File: config.mk
export PLATFORM = ihp-sg13g2
export DESIGN_NAME = lsu_align_seq
export DESIGN_NICKNAME = d
export VERILOG_FILES = /design/src/rtl/lsu_align_seq.sv
export SDC_FILE = /design/constraint.sdc
export NUM_CORES = 1
export LEC_CHECK = 0
export ABC_CLOCK_PERIOD_IN_PS = 2400
export BUFFER_PORTS_ARGS = -buffer_cell sg13g2_buf_1
export CAP_MARGIN = 20
export CORE_MARGIN = 20
export CORE_UTILIZATION = 55
export CTS_CLUSTER_DIAMETER = 40
export DETAILED_ROUTE_END_ITERATION = 10
export PLACE_DENSITY = 0.76
export SLEW_MARGIN = 30
export SYNTH_ARGS = -nofsm -noshare
export SYNTH_HDL_FRONTEND = slang
export SYNTH_SLANG_ARGS = --single-unit
File: constraint.sdc
create_clock -name clk -period 2.4 [get_ports clk]
set_input_delay 0.6 -clock clk [delete_from_list [all_inputs] [get_ports clk]]
set_output_delay 0.6 -clock clk [all_outputs]
set_load 0.01 [all_outputs]
File: src/rtl/lsu_align_seq.sv
// -----------------------------------------------------------------------------
// lsu_align_seq
//   Load/store sequencer placed directly in front of the data memory. It takes
//   one CPU request at a time over a valid/ready handshake. An aligned access
//   goes to the memory as a single access. A misaligned half or word access is
//   split into byte accesses (lbu/sb), because the memory cannot do that
//   itself. Load bytes are merged into one word and then sign- or
//   zero-extended. Each request gets exactly one response pulse.
//
// Ports
//   clk, rstn            clock, asynchronous active-low reset
//   req_valid/req_ready  request handshake (ready is high only in IDLE)
//   req_addr/req_wdata   byte address, right-aligned store data
//   req_memop/req_we     000 b, 001 h, 010 w, 100 bu, 101 hu; 1 = store
//   mem_addr/mem_datain  registered DataMem address / write data
//   mem_memop/mem_we     registered DataMem op / write enable
//   mem_dataout          DataMem read data, one cycle after mem_addr
//   rsp_valid            one-cycle response pulse, no backpressure
//   rsp_rdata            load result (0 for stores and errors)
//   rsp_err              request had an unsupported memop
//   rsp_split            request was executed as byte accesses
// -----------------------------------------------------------------------------
module lsu_align_seq #(
  parameter int unsigned RD_LAT = 1
) (
  input  logic        clk,
  input  logic        rstn,
  input  logic        req_valid,
  output logic        req_ready,
  input  logic [31:0] req_addr,
  input  logic [31:0] req_wdata,
  input  logic [2:0]  req_memop,
  input  logic        req_we,
  output logic [31:0] mem_addr,
  output logic [31:0] mem_datain,
  output logic [2:0]  mem_memop,
  output logic        mem_we,
  input  logic [31:0] mem_dataout,
  output logic        rsp_valid,
  output logic [31:0] rsp_rdata,
  output logic        rsp_err,
  output logic        rsp_split
);

  // The CAPT state assumes that read data returns exactly one cycle after the
  // address, so other read latencies are rejected at elaboration.
  if (RD_LAT != 1) begin : g_rd_lat_unsupported
    $error("lsu_align_seq: only RD_LAT=1 is supported");
  end

  localparam logic [2:0] OP_SB  = 3'b000;
  localparam logic [2:0] OP_LBU = 3'b100;

  typedef enum logic [1:0] {
    S_IDLE,
    S_ISSUE,
    S_CAPT,
    S_RESP
  } state_e;

  // ---------------------------------------------------------------------------
  // State and registered outputs
  // ---------------------------------------------------------------------------
  state_e      state_q,      state_d;
  logic [1:0]  idx_q,        idx_d;       // current access within a request
  logic [1:0]  last_idx_q,   last_idx_d;  // K-1
  logic [31:0] addr_q,       addr_d;
  logic [31:0] wdata_q,      wdata_d;
  logic [2:0]  memop_q,      memop_d;
  logic        we_q,         we_d;
  logic        split_q,      split_d;
  logic [31:0] merge_q,      merge_d;     // bytes collected by split loads

  logic        req_ready_q,  req_ready_d;
  logic [31:0] mem_addr_q,   mem_addr_d;
  logic [31:0] mem_datain_q, mem_datain_d;
  logic [2:0]  mem_memop_q,  mem_memop_d;
  logic        mem_we_q,     mem_we_d;
  logic        rsp_valid_q,  rsp_valid_d;
  logic [31:0] rsp_rdata_q,  rsp_rdata_d;
  logic        rsp_err_q,    rsp_err_d;
  logic        rsp_split_q,  rsp_split_d;

  // ---------------------------------------------------------------------------
  // Classification of the incoming request (only used in IDLE)
  // ---------------------------------------------------------------------------
  logic       req_err;
  logic       req_split;
  logic [1:0] req_last_idx;

  always_comb begin
    // Unsupported: size code 11, 110, or an unsigned op used as a store.
    req_err   = (req_memop[1:0] == 2'b11) ||
                (req_memop[2] && (req_memop[1] || req_we));
    // Byte ops can never be misaligned.
    req_split = ((req_memop[1:0] == 2'b01) && req_addr[0]) ||
                ((req_memop[1:0] == 2'b10) && (req_addr[1:0] != 2'b00));
    if (!req_split) begin
      req_last_idx = 2'd0;
    end else if (req_memop[1:0] == 2'b01) begin
      req_last_idx = 2'd1;
    end else begin
      req_last_idx = 2'd3;
    end
  end

  // ---------------------------------------------------------------------------
  // Load data merge and final extension
  // ---------------------------------------------------------------------------
  logic [31:0] merged;
  logic [31:0] load_result;

  always_comb begin
    // NOTE: every variable assigned in a combinational block gets a default
    // first; a path that skips an assignment would otherwise infer a latch.
    merged = merge_q;
    merged[{idx_q, 3'b000} +: 8] = mem_dataout[7:0];

    load_result = merged;
    if (!split_q) begin
      // Single aligned access: the memory has already extended the data.
      load_result = mem_dataout;
    end else if (memop_q[1:0] == 2'b01) begin
      load_result = memop_q[2] ? {16'h0000, merged[15:0]}
                               : {{16{merged[15]}}, merged[15:0]};
    end
  end

  // ---------------------------------------------------------------------------
  // Next-state and next-output logic
  // ---------------------------------------------------------------------------
  logic [1:0] idx_nxt;
  assign idx_nxt = idx_q + 2'd1;

  always_comb begin
    state_d      = state_q;
    idx_d        = idx_q;
    last_idx_d   = last_idx_q;
    addr_d       = addr_q;
    wdata_d      = wdata_q;
    memop_d      = memop_q;
    we_d         = we_q;
    split_d      = split_q;
    merge_d      = merge_q;
    mem_addr_d   = mem_addr_q;
    mem_datain_d = mem_datain_q;
    mem_memop_d  = mem_memop_q;
    mem_we_d     = 1'b0;          // write enable pulses only while issuing stores
    rsp_valid_d  = 1'b0;
    rsp_rdata_d  = rsp_rdata_q;   // result and split flag hold until next RESP
    rsp_err_d    = 1'b0;
    rsp_split_d  = rsp_split_q;

    unique case (state_q)
      S_IDLE: begin
        if (req_valid) begin
          addr_d     = req_addr;
          wdata_d    = req_wdata;
          memop_d    = req_memop;
          we_d       = req_we;
          split_d    = req_split;
          last_idx_d = req_last_idx;
          idx_d      = 2'd0;
          merge_d    = 32'h0;
          if (req_err) begin
            // No memory access at all: answer straight away.
            state_d     = S_RESP;
            rsp_valid_d = 1'b1;
            rsp_err_d   = 1'b1;
            rsp_rdata_d = 32'h0;
            rsp_split_d = 1'b0;
          end else begin
            state_d      = S_ISSUE;
            mem_addr_d   = req_addr;
            mem_datain_d = req_wdata;
            mem_memop_d  = req_split ? (req_we ? OP_SB : OP_LBU) : req_memop;
            mem_we_d     = req_we;
          end
        end
      end

      S_ISSUE: begin
        if (!we_q) begin
          // Load: address is held while the read data comes back.
          state_d = S_CAPT;
        end else if (idx_q == last_idx_q) begin
          state_d     = S_RESP;
          rsp_valid_d = 1'b1;
          rsp_rdata_d = 32'h0;
          rsp_split_d = split_q;
        end else begin
          // Next byte of a split store; only split requests get here.
          idx_d        = idx_nxt;
          mem_addr_d   = addr_q + {30'h0, idx_nxt};
          mem_datain_d = wdata_q >> {idx_nxt, 3'b000};
          mem_memop_d  = OP_SB;
          mem_we_d     = 1'b1;
        end
      end

      S_CAPT: begin
        merge_d = merged;
        if (idx_q == last_idx_q) begin
          state_d     = S_RESP;
          rsp_valid_d = 1'b1;
          rsp_rdata_d = load_result;
          rsp_split_d = split_q;
        end else begin
          state_d      = S_ISSUE;
          idx_d        = idx_nxt;
          mem_addr_d   = addr_q + {30'h0, idx_nxt};
          mem_datain_d = wdata_q >> {idx_nxt, 3'b000};
          mem_memop_d  = OP_LBU;
        end
      end

      S_RESP: begin
        state_d = S_IDLE;
      end

      default: begin
        state_d = S_IDLE;
      end
    endcase

    req_ready_d = (state_d == S_IDLE);
  end

  // ---------------------------------------------------------------------------
  // Registers. Reset is asynchronous so mem_we drops without a clock edge;
  // bytes already written by an interrupted request stay written.
  // ---------------------------------------------------------------------------
  always_ff @(posedge clk or negedge rstn) begin
    if (!rstn) begin
      state_q      <= S_IDLE;
      idx_q        <= 2'd0;
      last_idx_q   <= 2'd0;
      addr_q       <= 32'h0;
      wdata_q      <= 32'h0;
      memop_q      <= 3'b000;
      we_q         <= 1'b0;
      split_q      <= 1'b0;
      merge_q      <= 32'h0;
      req_ready_q  <= 1'b1;
      mem_addr_q   <= 32'h0;
      mem_datain_q <= 32'h0;
      mem_memop_q  <= 3'b000;
      mem_we_q     <= 1'b0;
      rsp_valid_q  <= 1'b0;
      rsp_rdata_q  <= 32'h0;
      rsp_err_q    <= 1'b0;
      rsp_split_q  <= 1'b0;
    end else begin
      // NOTE: non-blocking assignments here so every register samples the
      // pre-edge values, independent of statement order.
      state_q      <= state_d;
      idx_q        <= idx_d;
      last_idx_q   <= last_idx_d;
      addr_q       <= addr_d;
      wdata_q      <= wdata_d;
      memop_q      <= memop_d;
      we_q         <= we_d;
      split_q      <= split_d;
      merge_q      <= merge_d;
      req_ready_q  <= req_ready_d;
      mem_addr_q   <= mem_addr_d;
      mem_datain_q <= mem_datain_d;
      mem_memop_q  <= mem_memop_d;
      mem_we_q     <= mem_we_d;
      rsp_valid_q  <= rsp_valid_d;
      rsp_rdata_q  <= rsp_rdata_d;
      rsp_err_q    <= rsp_err_d;
      rsp_split_q  <= rsp_split_d;
    end
  end

  assign req_ready  = req_ready_q;
  assign mem_addr   = mem_addr_q;
  assign mem_datain = mem_datain_q;
  assign mem_memop  = mem_memop_q;
  assign mem_we     = mem_we_q;
  assign rsp_valid  = rsp_valid_q;
  assign rsp_rdata  = rsp_rdata_q;
  assign rsp_err    = rsp_err_q;
  assign rsp_split  = rsp_split_q;

endmodule
==> reports/metrics.yaml, run 1 <==
ys_types: 32
synth.net_count: 1180
netlist_instances: 1077
first_pass_iters: 4
p_switching_uw: 4956
post_route_cells_drive_above_1_share_pct: 7.001
synth_area_mm2: 0.01976
cpLargestDelayFamily: "buffers and inverters"
setup_viol: 0
routedWlPerCell_um: 30.01
avgSynthCellArea_um2: 18.35
rows: 49
comb_power_share_pct: 30.3
crit_slowest_cell: "nand3_1"
hold_buffers: 0
drc_errors: 0
worst_slew_pin_slew_ps: 409.0
clk_pin_slew_ps: 30
hpwl_um: 32930
cts_resized: 0
slowest_delay_ps: 310
route.final.wire_length_um: 42430
area_growth_pct: 21.55
h-tree-depth: 3
drv_fanout: 0
num_tap_cells: 0
synthFlopType: "dfrbpq_1"
vias: 8852
fp.dieW_um: 229.5
synth.most_common_cell: "dfrbpq_1"
grt_antenna_before_repair: 0
insertion_delay_ps: 300
p_int_uw: 12710
cts.sinks: 210
place.gp.congestion: 0.5685
period_share_pct: 81.79
drv_cap: 0
grt.overflow.total: 0
crit_path_start_kind: "flop"
fillCellCount: 1617
die-area_mm2: 0.05269
pwr_density_cell_mw_per_mm2: 735.4
cts_tree: "built"
start_util_pct: 56.41
antenna_left: 0
yosys.area.top_type: "dfrbpq_1"
arrival_ps: 2130
ys_ff_latch: 210
power_frac_seq_pct: 43.2
die_h_um: 229.5
vias_per_cell: 6.260
cts_buffer_depth: 3
io-pin-count: 207
ys_top_cells_by_count: "dfrbpq_1, mux2_1, o21ai_1, nand2_1, a21oi_1"
seqCellArea_mm2: 0.01029
p_leak_uw: 0.8613
fmax_mhz: 509.4
drt_first_iter_violations: 502
rsz0062_at_grt: "false"
cp_max_fo: 8
cts_buffers: 48
setup_tns_ps: 0
clock_power_share_pct: 26.5
ys_warn_count: 1
grt_max_degree: 9
fin_hold_ws_ps: 279.9
crit_buf_inv: 7
final_nets: 1489
yosysSeqAreaShare_pct: 52.07
cp_cell_sequence: "buf_1, buf_1, nor3_1, a21o_1, inv_1, nand3_1, buf_4, buf_4, buf_1, buf_1, o21ai_1"
min_path_type: "reg -> reg"
core_mm2: 0.03503
ys_top_cells_by_area: "dfrbpq_1, mux2_1, o21ai_1"
period_minus_slack_ps: 1963
antennaDiodeCount: 0
root_buffer: "buf_8"
grt_pass1_wl_um: 64610
cp.required_ps: 2560
multi_input_area_mm2: 0.008190
synth_top_cell_area_share_pct: 52.07
port_buffers: 206
status: "finished clean"
ir_drop_uv: 14370
cts_setup_buffers: 0
critPathMostFrequentCell: "buf_1"
crit_path_end_kind: "flop"
critical_path_class: "reg -> reg"
clock_skew_ps: 8.286
drv_slew: 0
grt_pass1_vias: 9093
finalHoldViolCount: 0
grt.total_usage_pct: 10.54
relSlewSlack_pct: 83.69
p_sw_share_pct: 28.06
path summary, 6_finish.rpt:
kind	from	slack (ps)	depth (start not counted)	end
hold / removal	mem_datain[6]$_DFFE_PN0P_	280	2	mem_datain[6]$_DFFE_PN0P_
hold reg to reg	mem_datain[6]$_DFFE_PN0P_	280	2	mem_datain[6]$_DFFE_PN0P_
min in group asynchronous	rstn	680	1	mem_addr[28]$_DFFE_PN0P_
max in group asynchronous	rstn	1130	4	addr_q[30]$_DFFE_PN0P_
setup / recovery	state_q[1]$_DFF_PN0_	440	11	mem_datain[20]$_DFFE_PN0P_
setup reg to reg	state_q[1]$_DFF_PN0_	440	11	mem_datain[20]$_DFFE_PN0P_
stage by stage:
step           cell area, um2  total power [uW]  util, %  instances  worst slack [ps]
6_report                24020             17660    68.56       1414             437.1
3_3_place_gp            21380             12780    61.02       1335             355.0
3_5_place_dp            21380             12960    61.04       1336             331.3
4_1_cts                 24020             17700    68.56       1414             447.7
2_1_floorplan           19760             11560        -       1077             724.3
5_1_grt                 24020             18540    68.56       1414             271.1
power groups by stage:
stage / sequential [uW] / clock (uW) / combinational [uW]
2_1_floorplan: 7560 / 0 / 4010
3_3_place_gp: 7610 / 0 / 5170
3_5_place_dp: 7650 / 0 / 5310
4_1_cts: 7640 / 4710 / 5360
5_1_grt: 7760 / 4860 / 5920
6_report: 7630 / 4690 / 5350
layout by cell type, fill, tap and decap left out, types with 2 or more instances in the layout:
master    synthesis  final
a21o_1           13     13
a21oi_1          89     89
a221oi_1          3      3
a22oi_1          50     50
and2_1           25     25
and3_1            7      7
buf_1            52    338
buf_16            3     47
buf_2            28     12
buf_4             7      5
buf_8             7     17
dfrbpq_1        210    210
inv_1            44     45
inv_2             1     10
inv_4             0      5
mux2_1          134    134
mux4_1            8      8
nand2_1         123    123
nand2b_1          5      5
nand3_1          41     41
nand4_1          24     24
nor2_1           24     24
nor2b_1           6      6
nor3_1            8      8
nor4_1            2      2
o21ai_1         124    124
or2_1             2      2
or4_1             4      4
xnor2_1           5      5
xor2_1           25     25
flip-flops by register name (all words and copies together) (netlist names):
signal	count
rsp_split	1
rsp_err	1
merge_q	32
state_q	2
idx_q	2
last_idx_q	2
mem_we	1
addr_q	32
mem_memop	3
req_ready	1
wdata_q	32
rsp_valid	1
memop_q	3
mem_datain	32
rsp_rdata	32
mem_addr	32
we_q	1
logic make-up after synthesis:
family | after synthesis | share of synthesized area (%)
xor+xnor | 30 | 2.204
mux | 142 | 13.85
simple gates | 273 | 11.74
compound gates | 280 | 13.66
buf+inv | 142 | 6.484
flops | 210 | 52.07
final cells by class:
type	count	share of cell area, %
clock buffer	63	10.45
clock inverter	15	0.5213
inverter	45	1.027
multi-input combinational	725	34.10
sequential	210	42.83
timing repair buffer	356	11.07
metal layers:
metal	routed length, um	global-route usage, %
Metal2	21900	25.97
Metal3	19480	17.11
Metal4	1037	0.008365
Metal5	9	0
worst reg2reg max path, stage delays in order (launching register included):
cell,delay [ps]
dfrbpq_1,200
buf_1,170
buf_1,170
nor3_1,90
a21o_1,150
inv_1,90
nand3_1,310
buf_4,200
buf_4,90
buf_1,150
buf_1,100
o21ai_1,90
No activity file was read; power rests on OpenSTA's default activity.
==> run 2: changes to the inputs <==
- ABC_CLOCK_PERIOD_IN_PS: 2400 -> 1700
- CORE_UTILIZATION: 55 -> 51
- PLACE_DENSITY: 0.76 -> 0.74
- clock period: 2.4 -> 1.7 ns (I/O delays scaled with it)
==> reports/metrics.yaml, run 2 (synthesis results as in run 1) <==
p_int_uw: 18800
die-area_mm2: 0.05609
cts_tree: "built"
cts_buffers: 50
crit_buf_inv: 3
vias: 9059
period_minus_slack_ps: 1614
comb_power_share_pct: 31.4
route.final.wire_length_um: 43550
first_pass_iters: 4
insertion_delay_ps: 310
metal4_length_um: 944
grt_antenna_before_repair: 0
rows: 51
cp_cell_sequence: "xnor2_1, nand2_2, mux2_1, a221oi_1, buf_4, buf_8, buf_8, mux2_1"
p_sw_share_pct: 27.58
hold_buffers: 0
io-pin-count: 207
slowest_delay_ps: 270
h-tree-depth: 3
post_route_cells_drive_above_1_share_pct: 8.647
crit_path_start_kind: "flop"
final_cell_area_mm2: 0.02460
status: "finished clean"
grt_pass1_vias: 9481
dpl_cell_area_mm2: 0.02173
finalHoldViolCount: 0
place.gp.congestion: 0.5565
clock_power_share_pct: 27.1
clk_pin_slew_ps: 20
final_common_cell: "buf_1"
antennaDiodeCount: 0
fmax_mhz: 619.4
grt_max_degree: 9
total_power_uw: 25970
grt.total_usage_pct: 10.18
final_nets: 1509
fp.dieW_um: 236.8
core_mm2: 0.03785
setup_tns_ps: 0
die_h_um: 236.8
port_buffers: 206
clock_skew_ps: 8.279
num_tap_cells: 0
wl_metal2_um: 22590
relSlewSlack_pct: 82.19
antenna_left: 0
p_leak_uw: 1.022
cts.sinks: 210
ir_drop_uv: 47350
power_frac_seq_pct: 41.5
drt_first_iter_violations: 521
layout_common_cells: "buf_1, dfrbpq_1, mux2_1"
cpLargestDelayFamily: "buffers and inverters"
period_share_pct: 94.97
cp.required_ps: 1890
grt_pass1_wl_um: 66610
hpwl_um: 33680
grt.overflow.total: 0
drv_slew: 0
drv_cap: 0
critical_path_class: "reg -> reg"
fin_ws_ps: 85.51
setup_viol: 0
crit_slowest_cell: "dfrbpq_1"
cts_buffer_depth: 3
vias_per_cell: 6.317
p_switching_uw: 7163
top_layer: "Metal5"
area_growth_pct: 24.48
crit_path_end_kind: "flop"
drc_errors: 0
routedWlPerCell_um: 30.37
drv_fanout: 0
root_buffer: "buf_8"
cp_max_fo: 8
wl_metal3_um: 20010
pwr_density_cell_mw_per_mm2: 1056
arrival_ps: 1800
start_util_pct: 52.21
min_path_type: "reg -> reg"
post-place-ws_ps: -63.74
worst_slew_pin_slew_ps: 446.5
fin_util_pct: 64.99
## run 2: routing by layer
layer	up-vias	global-route usage, %
Metal5	-	0
Metal4	2	0.01565
Metal3	165	16.78
Metal2	4229	24.71
Metal1	4663	-
## run 2: layout make-up
type | count | area (um2)
multi-input cells | 725 | 8194
clock buffers | 68 | 2736
clock inverters | 12 | 88.91
inverters | 45 | 246.8
flip-flops and latches | 210 | 10290
repair buffers | 374 | 3043
fillers | 1798 | 13250
## run 2: timing repair
| item | in CTS | in global routing |
|---|---|---|
| gates resized for setup | 0 | 2 |
| endpoints found under the setup margin | 0 | 31 |
| setup buffers | 0 | 5 |
## run 2: worst reg2reg max path: stages, from the launching register on
cell,delay (ps)
dfrbpq_1,270
xnor2_1,180
nand2_2,130
mux2_1,140
a221oi_1,240
buf_4,200
buf_8,100
buf_8,80
mux2_1,160
## run 2: stage by stage
step,instances,hold slack (ps)
3_3_place_gp,1349,270.0
2_1_floorplan,1077,260.4
5_1_grt,1434,280.8
4_1_cts,1429,273.2
6_report,1434,277.9
3_5_place_dp,1349,274.2
## run 2: power groups by stage
stage                     Clock [uW]  Combinational (uW)  Sequential, uW
after floorplan                    0                5650           10700
after detailed placement           0                8020           10800
final                           7050                8150           10800
after CTS                       7090                8110           10800
after global routing            7280                8960           11000
after global placement             0                7830           10700
## run 2: path summary, 6_finish.rpt
check | from | slack [ps] | endpoint | cells past startpoint
min in group asynchronous | rstn | 540 | mem_datain[26]$_DFFE_PN0P_ | 2
worst min register to register | mem_datain[14]$_DFFE_PN0P_ | 280 | mem_datain[14]$_DFFE_PN0P_ | 2
worst max register to register | idx_q[1]$_DFFE_PN0P_ | 90 | rsp_rdata[5]$_DFFE_PN0P_ | 8
worst min-delay path | mem_datain[14]$_DFFE_PN0P_ | 280 | mem_datain[14]$_DFFE_PN0P_ | 2
max in group asynchronous | rstn | 760 | rsp_rdata[4]$_DFFE_PN0P_ | 4
worst max-delay path | idx_q[1]$_DFFE_PN0P_ | 90 | rsp_rdata[5]$_DFFE_PN0P_ | 8
